===== src/rtl/delay_pipe_pkg.sv =====
// Shared constants and elaboration-time helpers for the delay pipeline and its neighbours.
package delay_pipe_pkg;

   // Idle value for pixel-pipeline side-band registers.
   localparam int DEFAULT_RST_VAL = 0;

   function automatic int clog2(input int n);
      int r;
      int v;
      r = 0;
      v = 1;
      while (v < n) begin
         v = v << 1;
         r++;
      end
      return r;
   endfunction

   // A tap selects 0..d inclusive, so it needs to encode d+1 values.
   function automatic int tap_width(input int d);
      int r;
      r = clog2(d + 1);
      return (r < 1) ? 1 : r;
   endfunction

   function automatic int clamp_tap(input int tap, input int d);
      return (tap > d) ? d : tap;
   endfunction

endpackage


===== src/rtl/delay_pipe_stage.sv =====
// One data+valid register of the delay pipe: async reset, synchronous flush, clock enable.
// One cycle per enabled edge; with ce low the stage holds its contents.
module delay_pipe_stage
   import delay_pipe_pkg::*;
#(
   parameter int W = 1,
   parameter logic [W-1:0] RST_VAL = W'(DEFAULT_RST_VAL)
) (
   input  logic         clk,
   input  logic         rst,
   input  logic         ce,
   input  logic         flush,
   input  logic [W-1:0] d,
   input  logic         d_vld,
   output logic [W-1:0] q,
   output logic         q_vld
);

   always_ff @(posedge clk or posedge rst) begin
      if (rst) begin
         q     <= RST_VAL;
         q_vld <= 1'b0;
      end else if (flush) begin
         q     <= RST_VAL;
         q_vld <= 1'b0;
      end else if (ce) begin
         q     <= d;
         q_vld <= d_vld;
      end
   end

endmodule


===== src/rtl/delay_pipe.sv =====
// W-bit, D-stage delay line with per-stage valid, clock enable, flush and a runtime output tap.
// Delay is min(tap,D) enabled edges; ce low stalls every stage without bubbles or drops.
module delay_pipe
   import delay_pipe_pkg::*;
#(
   parameter int W = 1,
   parameter int D = 4,
   parameter logic [W-1:0] RST_VAL = W'(DEFAULT_RST_VAL),
   localparam int TAP_W = tap_width(D)
) (
   input  logic             clk,
   input  logic             rst,
   input  logic             ce,
   input  logic             flush,
   input  logic [W-1:0]     i,
   input  logic             i_vld,
   input  logic [TAP_W-1:0] tap,
   output logic [W-1:0]     o,
   output logic             o_vld,
   output logic             primed
);

   generate
      if (D == 0) begin : g_bypass
         logic unused_ok;
         assign unused_ok = ^{clk, rst, ce, flush, tap};
         assign o      = i;
         assign o_vld  = i_vld;
         assign primed = 1'b1;
      end else begin : g_pipe
         localparam logic [TAP_W-1:0] D_MAX = TAP_W'(D);

         // Element 0 is the live input so tap 0 falls out of the same mux.
         logic [W-1:0]     dat [D+1];
         logic             vld [D+1];
         logic [TAP_W-1:0] cnt;
         logic [TAP_W-1:0] t;

         assign dat[0] = i;
         assign vld[0] = i_vld;

         for (genvar k = 0; k < D; k++) begin : g_stage
            delay_pipe_stage #(
               .W       (W),
               .RST_VAL (RST_VAL)
            ) u_stage (
               .clk   (clk),
               .rst   (rst),
               .ce    (ce),
               .flush (flush),
               .d     (dat[k]),
               .d_vld (vld[k]),
               .q     (dat[k+1]),
               .q_vld (vld[k+1])
            );
         end

         // Counts enabled shifts since reset/flush; saturates so it never wraps.
         always_ff @(posedge clk or posedge rst) begin
            if (rst) begin
               cnt <= '0;
            end else if (flush) begin
               cnt <= '0;
            end else if (ce && (cnt != D_MAX)) begin
               cnt <= cnt + 1'b1;
            end
         end

         assign t      = TAP_W'(clamp_tap(int'(tap), D));
         assign o      = dat[t];
         assign o_vld  = vld[t];
         assign primed = (cnt >= t);
      end
   endgenerate

endmodule


===== config.mk =====
export PLATFORM = asap7
export DESIGN_NAME = delay_pipe
export DESIGN_NICKNAME = d
export VERILOG_FILES = /design/src/rtl/delay_pipe_pkg.sv /design/src/rtl/delay_pipe_stage.sv /design/src/rtl/delay_pipe.sv
export SDC_FILE = /design/constraint.sdc
export NUM_CORES = 1
export LEC_CHECK = 0
export BUFFER_PORTS_ARGS = -buffer_cell BUFx2_ASAP7_75t_R
export CORE_MARGIN = 1.2
export CORE_UTILIZATION = 30
export CORNER = BC
export DETAILED_ROUTE_END_ITERATION = 8
export PLACE_DENSITY = 0.53
export SYNTH_ARGS = -nofsm -noshare
export SYNTH_HDL_FRONTEND = slang
export SYNTH_HIERARCHICAL = 1
export SYNTH_MINIMUM_KEEP_SIZE = 0
export SYNTH_SLANG_ARGS = --single-unit

===== constraint.sdc =====
# times in ps, capacitances in fF
create_clock -name clk -period 220 [get_ports clk]
set_input_delay 66 -clock clk [delete_from_list [all_inputs] [get_ports clk]]
set_output_delay 66 -clock clk [all_outputs]
set_load 5 [all_outputs]

==> reports/metrics.yaml, run 1 <==
p_leak_nw: 6.96
seq_area_frac_synth_pct: 41.6
dpl.cell_count: 145
critPathSlowestCell: "DFFASRHQNx1"
clock_sinks: 11
synth_compound_area_share_pct: 19.7
synth_area_leaders: "DFFASRHQNx1 (42%), AOI21x1 (9.3%), INVx1 (8.3%)"
die_w_um: 8.18
p_sw_mw: 0.0502
power_frac_clock_pct: 35.7
internal_power_mw: 0.0915
synthAdderAreaFrac_pct: 1.31
drt.antenna.violating_nets: 0
htree_levels: 1
synth_comb_area_leader: "simple AND/OR/NAND/NOR gates"
boundaryPins: 12
stdcell_count: 156
grt_pass1_wl_um: 305
min_path_type: "input pin to asynchronous set/reset pin"
slew_viol_final: 0
switching_share_pct: 35.5
row_count: 20
cts.path.max_buffers: 2
power_frac_comb_pct: 29.2
vias: 731
syn_area_per_cell_um2: 0.119
synth_top_area_share_pct: 41.6
fin_crit_ps: 244
worst-r2r-cell-count: 4
drtIter0Drc: 12
yosysUniqueCellTypes: 16
routedWlPerCell_um: 1.21
start_kind: "flip-flop"
crit_buf_inv: 2
setup-tns-final_ps: -46.2
wirelength_um: 189
relSlewSlack_pct: 87.3
clk_pin_slew_ps: 16
grt_overflow_total: 0
first_pass_iters: 2
numCtsBuffers: 3
initial_utilization_pct: 32.4
status: "finished with violations"
seqPwrFrac_pct: 35.2
whs_ps: 37.7
critPathRequiredTime_ps: 154
critPathCaptureType: "output pin"
drc: 0
dpl_cell_area_um2: 12.6
n_antenna_cell: 0
cap_violations: 0
drive_gt1_share_pct: 39.7
worst_ep_arrival_time_ps: 178
hold_violations: 0
synth_seq_cells: 11
yosysWarnings: 36
path_cells: "INVx1 > AND2x2 > AO21x1 > OR3x1 > OA211x2 > BUFx6f"
fin_total_pwr_mw: 0.142
failed_checks: "negative setup slack"
crit_family: "flip-flops"
synth_xor_area_share_pct: 1.60
grt_pass1_vias: 708
die_area_um2: 66.9
tightest_slew_ps: 40.5
viasPerCell: 4.69
synthesis.area_um2: 10.0
post-route-period-util_pct: 111
cp.depth: 6
hpwl_um: 154
track_usage_pct: 3.73
peakVddDrop_mv: 4.21
io_buffer_count: 11
grt_max_degree: 19
place_ws_ps: -26.3
gp_congestion: 0.455
critPathKind: "flip-flop to output pin"
final_nets: 126
final_area_um2: 13.6
setup_ws_ps: -23.7
max_freq_ghz: 4.10
cp_max_fo: 2
die_h_um: 8.18
synthSimpleGateAreaFrac_pct: 25.3
slowest_delay_ps: 44
syn_inst: 84
yosysTopAreaCell: "DFFASRHQNx1"
insertion_delay_ps: 30
coreArea_um2: 30.9
finalSetupViolations: 2
rsz0062_at_grt: "true"
syn_to_final_growth_pct: 36.3
cts_tree: "done"
cts-root-buf: "BUFx2"
powerDensity_nw_per_um2: 10400
utilization_pct: 44.2
finClkSkew_ps: 1.80
==> power by group through the flow <==
stage / combinational, mW / sequential, mW / clock [mW]
3_5_place_dp: 0.0370 / 0.0511 / 0
4_1_cts: 0.0403 / 0.0499 / 0.0513
3_3_place_gp: 0.0367 / 0.0510 / 0
5_1_grt: 0.0436 / 0.0499 / 0.0542
2_1_floorplan: 0.0216 / 0.0513 / 0
6_report: 0.0413 / 0.0498 / 0.0505
==> what timing repair did <==
item	CTS	global route
setup buffers	4	3
resized for setup	6	0
pin swaps	1	3
gates cloned	0	0
hold endpoints to repair	0	0
hold buffers	0	0
endpoints found under the setup margin	2	2
==> logic make-up (layout without fill, tap and decap cells) <==
logic type	count (synthesis)	count (layout)
AOI/OAI and AO/OA	18	18
adders and majority gates	1	1
xor gates and xnor gates	1	1
other	5	11
and+or+nand+nor	29	29
DFF	11	11
buffers and inverters	19	45
==> worst paths after layout <==
| path | from | endpoint | slack (ps) |
|---|---|---|---|
| max in group asynchronous | rst | g_pipe.cnt[1]$_DFFE_PP0P_ | 167 |
| worst max-delay path | g_pipe.g_stage[0].u_stage/q_vld$_DFFE_PP0P_ | o_vld | -24 |
| worst max register to register | g_pipe.cnt[0]$_DFFE_PP0P_ | g_pipe.cnt[2]$_DFFE_PP0P_ | 83 |
| worst min-delay path | rst | g_pipe.g_stage[1].u_stage/q$_DFFE_PP0P_ | 38 |
| worst min register to register | g_pipe.g_stage[1].u_stage/q_vld$_DFFE_PP0P_ | g_pipe.g_stage[1].u_stage/q_vld$_DFFE_PP0P_ | 49 |
| min in group clk | g_pipe.g_stage[1].u_stage/q_vld$_DFFE_PP0P_ | g_pipe.g_stage[1].u_stage/q_vld$_DFFE_PP0P_ | 49 |
==> Yosys cell counts <==
library cell,instances
OA211x2,3
INVx1,19
MAJx2,1
AO21x1,4
XOR2x2,1
NOR2x1,1
DFFASRHQNx1,11
OR3x1,5
NAND2x1,8
TIEHIx1,5
AOI21x1,8
AND3x1,1
AND2x2,6
OA21x2,1
OAI21x1,2
OR2x2,8
==> cell usage in the layout (no fill, tap or decap) <==
| cell type | Yosys | routed |
|---|---|---|
| XOR2x2 | 1 | 1 |
| OR2x2 | 8 | 8 |
| INVx1 | 19 | 19 |
| AND2x2 | 6 | 6 |
| NOR2x1 | 1 | 1 |
| TIEHIx1 | 5 | 11 |
| BUFx6f | 0 | 2 |
| MAJx2 | 1 | 1 |
| OAI21x1 | 2 | 2 |
| AND3x1 | 1 | 1 |
| OR3x1 | 5 | 5 |
| BUFx3 | 0 | 11 |
| OA211x2 | 3 | 3 |
| DFFASRHQNx1 | 11 | 11 |
| OA21x2 | 1 | 1 |
| AOI21x1 | 8 | 8 |
| AO21x1 | 4 | 4 |
| BUFx2 | 0 | 13 |
| NAND2x1 | 8 | 8 |
==> worst reg2reg max path, stage by stage (launching register included) <==
cell and delay, ps:
DFFASRHQNx1 44, BUFx3 19, OR3x1 23, XOR2x2 25, AND2x2 14
==> state kept, by name (all words and copies together) (netlist names) <==
register and flops:
g_pipe.g_stage.u_stage/q_vld 4, g_pipe.cnt 3, g_pipe.g_stage.u_stage/q 4
==> layer usage <==
metal  track usage [%]  wire, µm  vias to the layer above
M7                   0         0                        -
M6                   0         0                        0
M4                1.23         9                       10
M3                6.66        88                       25
M1                   -         -                      308
M5                2.61        11                        0
M2                8.04        79                      388
==> final cells by class <==
cell class | count | area [µm²]
fill | 179 | 17.3
inverter | 19 | 0.831
sequential | 11 | 4.17
tap | 40 | 1.17
clock buffer | 4 | 0.292
multi-input combinational | 49 | 4.80
tie | 11 | 0.481
timing repair buffer | 22 | 1.91
Power figures use the tool's default switching activity.
==> run 2, diff against run 1 <==
Settings changed: CORE_UTILIZATION 30 to 55, PLACE_DENSITY 0.53 to 0.83.
==> reports/metrics.yaml, run 2 (synthesis results as in run 1) <==
critPathKind: "flip-flop to output pin"
status: "finished with violations"
row_count: 15  # -25%
hold_violations: 0  # unchanged
final_nets: 124  # -1.6%
fin_total_pwr_mw: 0.140  # -1.5%
vias: 742  # +1.5%
cap_violations: 0  # unchanged
drtIter0Drc: 3  # -9
clock_sinks: 11  # unchanged
io_buffer_count: 11  # unchanged
power_frac_clock_pct: 35.2  # -0.5 points
cp_max_fo: 2  # unchanged
viasPerCell: 5.15  # +10%
numCtsBuffers: 3  # unchanged
grt_pass1_wl_um: 314  # +3.0%
start_kind: "flip-flop"
syn_to_final_growth_pct: 31.7
cts_tree: "done"
p_leak_nw: 6.83  # -1.9%
switching_share_pct: 35.0  # -0.45 points
tightest_slew_ps: 40.4  # -0.0795 ps
slew_viol_final: 0  # unchanged
gp_congestion: 0.475  # +4.2%
n_antenna_cell: 0  # unchanged
internal_power_mw: 0.0907  # -0.80%
die_h_um: 6.67  # -18%
coreArea_um2: 17.1  # -45%
drt.antenna.violating_nets: 0  # unchanged
first_pass_iters: 2  # unchanged
m3_length_um: 87  # -1.1%
grt_overflow_total: 0  # unchanged
fin_crit_ps: 243  # -0.943 ps
die_area_um2: 44.4  # -34%
p_sw_mw: 0.0489  # -2.7%
wirelength_um: 181  # -4.2%
htree_levels: 1  # unchanged
grt_pass1_vias: 774  # +9.3%
insertion_delay_ps: 30  # about the same
boundaryPins: 12  # unchanged
stdcell_count: 144  # -7.7%
clk_pin_slew_ps: 15  # about the same
path_cells: "INVx1 > AND2x2 > AO21x1 > OR3x1 > OA211x2 > BUFx6f"
failed_checks: "negative setup slack"
setup_ws_ps: -22.7  # +0.943 ps
critPathCaptureType: "output pin"
critPathRequiredTime_ps: 154  # about the same
worst_ep_arrival_time_ps: 177  # about the same
routedWlPerCell_um: 1.26  # +3.7%
reg_top3: "g_pipe.g_stage.u_stage/q x4, g_pipe.g_stage.u_stage/q_vld x4, g_pipe.cnt x3"
powerDensity_nw_per_um2: 10600  # +1.9%
slowest_delay_ps: 43  # about the same
dpl.cell_count: 135  # -6.9%
cts.path.max_buffers: 2  # unchanged
initial_utilization_pct: 58.7  # +26 points
drc: 0  # unchanged
max_freq_ghz: 4.12  # +0.39%
min_path_type: "input pin to asynchronous set/reset pin"
wl_m2_um: 70  # -11%
utilization_pct: 77.4  # +33 points
power_frac_comb_pct: 29.1  # about the same
die_w_um: 6.67  # -18%
finalSetupViolations: 2  # unchanged
peakVddDrop_mv: 2.82  # -33%
grt_max_degree: 19  # unchanged
track_usage_pct: 5.97  # +2.2 points
final_common_cell: "INVx1"
finClkSkew_ps: 1.30  # -0.500 ps
relSlewSlack_pct: 87.4  # about the same
layout_common_cells: "INVx1 (19), BUFx2 (12), DFFASRHQNx1 (11), TIEHIx1 (11), BUFx3 (10)"
worst-r2r-cell-count: 4  # unchanged
rsz0062_at_grt: "true"
hpwl_um: 143  # -7.1%
drive_gt1_share_pct: 38.6  # -1.1 points
m4_length_um: 14  # +56%
critPathSlowestCell: "DFFASRHQNx1"
seqPwrFrac_pct: 35.7  # +0.5 points
cts-root-buf: "BUFx2"
post-route-period-util_pct: 110  # -0.43 points
## run 2: cell count changes in the layout (fill, tap and decap cells not counted), sizes merged
cell	change
BUF	-2
## run 2: what timing repair did
item / in CTS / in global routing
gates resized for setup: 7 / 0
pin swaps: 1 / 0
setup buffers: 3 / 2
setup endpoints to repair: 2 / 2
hold buffers: 0 / 0
## run 2: layout make-up
type,instances,area [µm²]
well taps,30,0.875
clock buffers,4,0.292
repair buffers,20,1.75
fillers,89,3.86
inverters,19,0.831
flip-flops and latches,11,4.17
tie cells,11,0.481
multi-input cells,49,4.80
## run 2: metal layers
layer | part of all wire [%] | track usage, %
M7 | 0 | 0
M6 | 0 | 0
M5 | 3.9 | 3.69
M4 | 7.7 | 1.94
M3 | 48 | 11.9
M2 | 39 | 11.9
## run 2: stage by stage
stage / worst slack [ps] / TNS, ps / instance area (µm²) / hold slack, ps
after CTS: -24.0 / -45.6 / 13.0 / 38.7
final: -22.7 / -45.1 / 13.2 / 38.9
after global placement: -25.0 / -48.9 / 12.3 / 49.2
after detailed placement: -27.1 / -52.1 / 12.3 / 49.7
after floorplan: 8.13 / 0 / 10.3 / 47.8
after global routing: -29.7 / -59.0 / 13.2 / 38.1
## run 2: power groups by stage
stage | clock (mW) | combinational (mW) | sequential (mW)
floorplan | 0 | 0.0216 | 0.0513
global placement | 0 | 0.0363 | 0.0509
detailed placement | 0 | 0.0368 | 0.0510
CTS | 0.0496 | 0.0401 | 0.0499
global route | 0.0523 | 0.0427 | 0.0500
finish | 0.0492 | 0.0406 | 0.0498
## run 2: path summary, 6_finish.rpt
| kind | start | to | slack, ps |
|---|---|---|---|
| min in group clk | g_pipe.g_stage[3].u_stage/q_vld$_DFFE_PP0P_ | g_pipe.g_stage[3].u_stage/q_vld$_DFFE_PP0P_ | 50 |
| hold reg to reg | g_pipe.g_stage[3].u_stage/q_vld$_DFFE_PP0P_ | g_pipe.g_stage[3].u_stage/q_vld$_DFFE_PP0P_ | 50 |
| max in group asynchronous | rst | g_pipe.cnt[1]$_DFFE_PP0P_ | 167 |
| setup / recovery | g_pipe.g_stage[0].u_stage/q_vld$_DFFE_PP0P_ | o_vld | -23 |
| hold / removal | rst | g_pipe.g_stage[1].u_stage/q$_DFFE_PP0P_ | 39 |
| setup reg to reg | g_pipe.cnt[0]$_DFFE_PP0P_ | g_pipe.cnt[2]$_DFFE_PP0P_ | 82 |
## run 2: worst max-delay path: cells and delay by family (launching register included)
family                 cells  cell delay (ps)
flip-flops                 1               43
buffers and inverters      2               24
AND/OR/NAND/NOR            2               35
AO/OA/AOI/OAI              2               44
==> run 3, diff against run 2 <==
Clock period 220 ps to 300 ps, I/O delays scaled along.
==> reports/metrics.yaml, run 3 (synthesis results as in run 1) <==
n_antenna_cell: 0  # unchanged
powerDensity_nw_per_um2: 7940  # -25%
initial_utilization_pct: 58.7  # unchanged
worst_ep_arrival_time_ps: 205  # +28 ps
cts_resized: 0  # -7
routedWlPerCell_um: 1.22  # -2.8%
relSlewSlack_pct: 81.4  # -5.9 points
grt-busiest-layer: "M2"
grt.m2_usage_pct: 12.1  # +0.26 points
drive_gt1_share_pct: 33.3  # -5.3 points
status: "complete, no violations"
crit_family: "compound AO/OA/AOI/OAI gates"
final_common_cell: "INVx1"
cp_max_fo: 6  # +4
min_path_type: "flip-flop to flip-flop"
boundaryPins: 12  # unchanged
die_h_um: 6.67  # unchanged
row_count: 15  # unchanged
ctsHoldBuffers: 0  # unchanged
drc: 0  # unchanged
use_m4_pct: 2.23  # +0.29 points
critPathSlowestCell: "OA211x2"
setup-tns-final_ps: 0  # +45.1 ps
grt_max_degree: 20  # +1
crit_buf_inv: 2  # unchanged
finClkSkew_ps: 1.53  # +0.233 ps
clk_pin_slew_ps: 14  # about the same
grt_pass1_vias: 680  # -12%
rsz0062_at_grt: "false"
htree_levels: 1  # unchanged
cts_setup_buffers: 0  # -3
coreArea_um2: 17.1  # unchanged
cts.path.max_buffers: 2  # unchanged
insertion_delay_ps: 29  # about the same
slew_viol_final: 0  # unchanged
hpwl_um: 136  # -4.6%
clock_sinks: 11  # unchanged
post-route-period-util_pct: 98.2
vias: 709  # -4.4%
p_leak_nw: 5.88  # -14%
grt_pass1_wl_um: 294  # -6.4%
cp_common_cell: "BUFx2"
drtIter0Drc: 21  # +18
max_freq_ghz: 3.40
finalSetupViolations: 0  # -2
hold_violations: 0  # unchanged
layout_common_cells: "INVx1 (19), BUFx2 (15), DFFASRHQNx1 (11), TIEHIx1 (11)"
final_area_um2: 12.2  # -7.2%
path_cells: "BUFx2 > AND2x2 > AO21x1 > OR3x1 > OA211x2 > BUFx2"
drt.antenna.violating_nets: 0  # unchanged
critPathCaptureType: "output pin"
grt_use_m3_pct: 10.1  # -1.9 points
first_pass_iters: 2  # unchanged
gp_congestion: 0.467  # -1.6%
syn_to_final_growth_pct: 22.3
die_w_um: 6.67  # unchanged
fin_crit_ps: 295
cap_violations: 0  # unchanged
cts_tree: "done"
numCtsBuffers: 3  # unchanged
wirelength_um: 165  # -8.8%
cts-root-buf: "BUFx2"
critPathRequiredTime_ps: 210  # +56 ps
tightest_slew_ps: 59.4  # +19.0 ps
slowest_delay_ps: 26  # -16 ps
fin_total_pwr_mw: 0.0973  # -30%
track_usage_pct: 5.50  # -0.48 points
reg_top3: "g_pipe.g_stage.u_stage/q x4, g_pipe.g_stage.u_stage/q_vld x4, g_pipe.cnt x3"
grt_overflow_total: 0  # unchanged
peakVddDrop_mv: 2.40  # -15%
final_nets: 115  # -7.3%
critPathKind: "input pin to output pin"
start_kind: "input pin"
viasPerCell: 5.25  # +1.9%
io_buffer_count: 11  # unchanged
dpl_cell_area_um2: 12.0  # -2.8%
die_area_um2: 44.4  # unchanged
-- run 3: cell count changes in the layout (fill, tap and decap cells not counted), sizes merged --
cell / previous run / this run
BUF: 24 / 15
-- run 3: path summary, 6_finish.rpt --
path / from / end / slack [ps] / cells after the start
max: tap[0] / o_vld / 5 / 6
min: g_pipe.g_stage[2].u_stage/q_vld$_DFFE_PP0P_ / g_pipe.g_stage[3].u_stage/q_vld$_DFFE_PP0P_ / 50 / 3
max reg2reg: g_pipe.cnt[0]$_DFFE_PP0P_ / g_pipe.cnt[2]$_DFFE_PP0P_ / 163 / 3
min reg2reg: g_pipe.g_stage[2].u_stage/q_vld$_DFFE_PP0P_ / g_pipe.g_stage[3].u_stage/q_vld$_DFFE_PP0P_ / 50 / 3
max in group asynchronous: rst / g_pipe.cnt[0]$_DFFE_PP0P_ / 222 / 2
min in group asynchronous: rst / g_pipe.g_stage[2].u_stage/q_vld$_DFFE_PP0P_ / 63 / 2
-- run 3: layout make-up --
cell class | instances | area [µm²]
sequential | 11 | 4.17
tap | 30 | 0.875
multi-input combinational | 49 | 4.80
fill | 98 | 4.81
clock buffer | 4 | 0.292
timing repair buffer | 11 | 0.802
tie | 11 | 0.481
inverter | 19 | 0.831
-- run 3: report_power, final --
group          switching (mW)  internal [mW]
Sequential            0.00191         0.0351
Combinational          0.0146         0.0102
Clock                  0.0179         0.0177
-- run 3: metrics by stage --
stage | util, % | hold slack, ps | instances | setup slack (ps)
after CTS | 71.8 | 49.8 | 135 | 5.69
after detailed placement | 70.1 | 49.7 | 131 | 5.72
after global placement | 70.1 | 49.5 | 131 | 6.98
after floorplan | - | 47.8 | 90 | 40.1
after global routing | 71.8 | 51.2 | 135 | 1.54
final | 71.8 | 50.1 | 135 | 5.49
-- run 3: worst register-to-register path: stages, from the launching register on --
cell	delay, ps
DFFASRHQNx1	56
OR3x1	31
XOR2x2	26
AND2x2	14
-- run 3: routing by layer --
layer  wire, µm  vias to the layer above
M1            -                      286
M2           69                      379
M6            0                        0
M3           75                       36
M7            0                        -
M4           13                        8
M5            6                        0
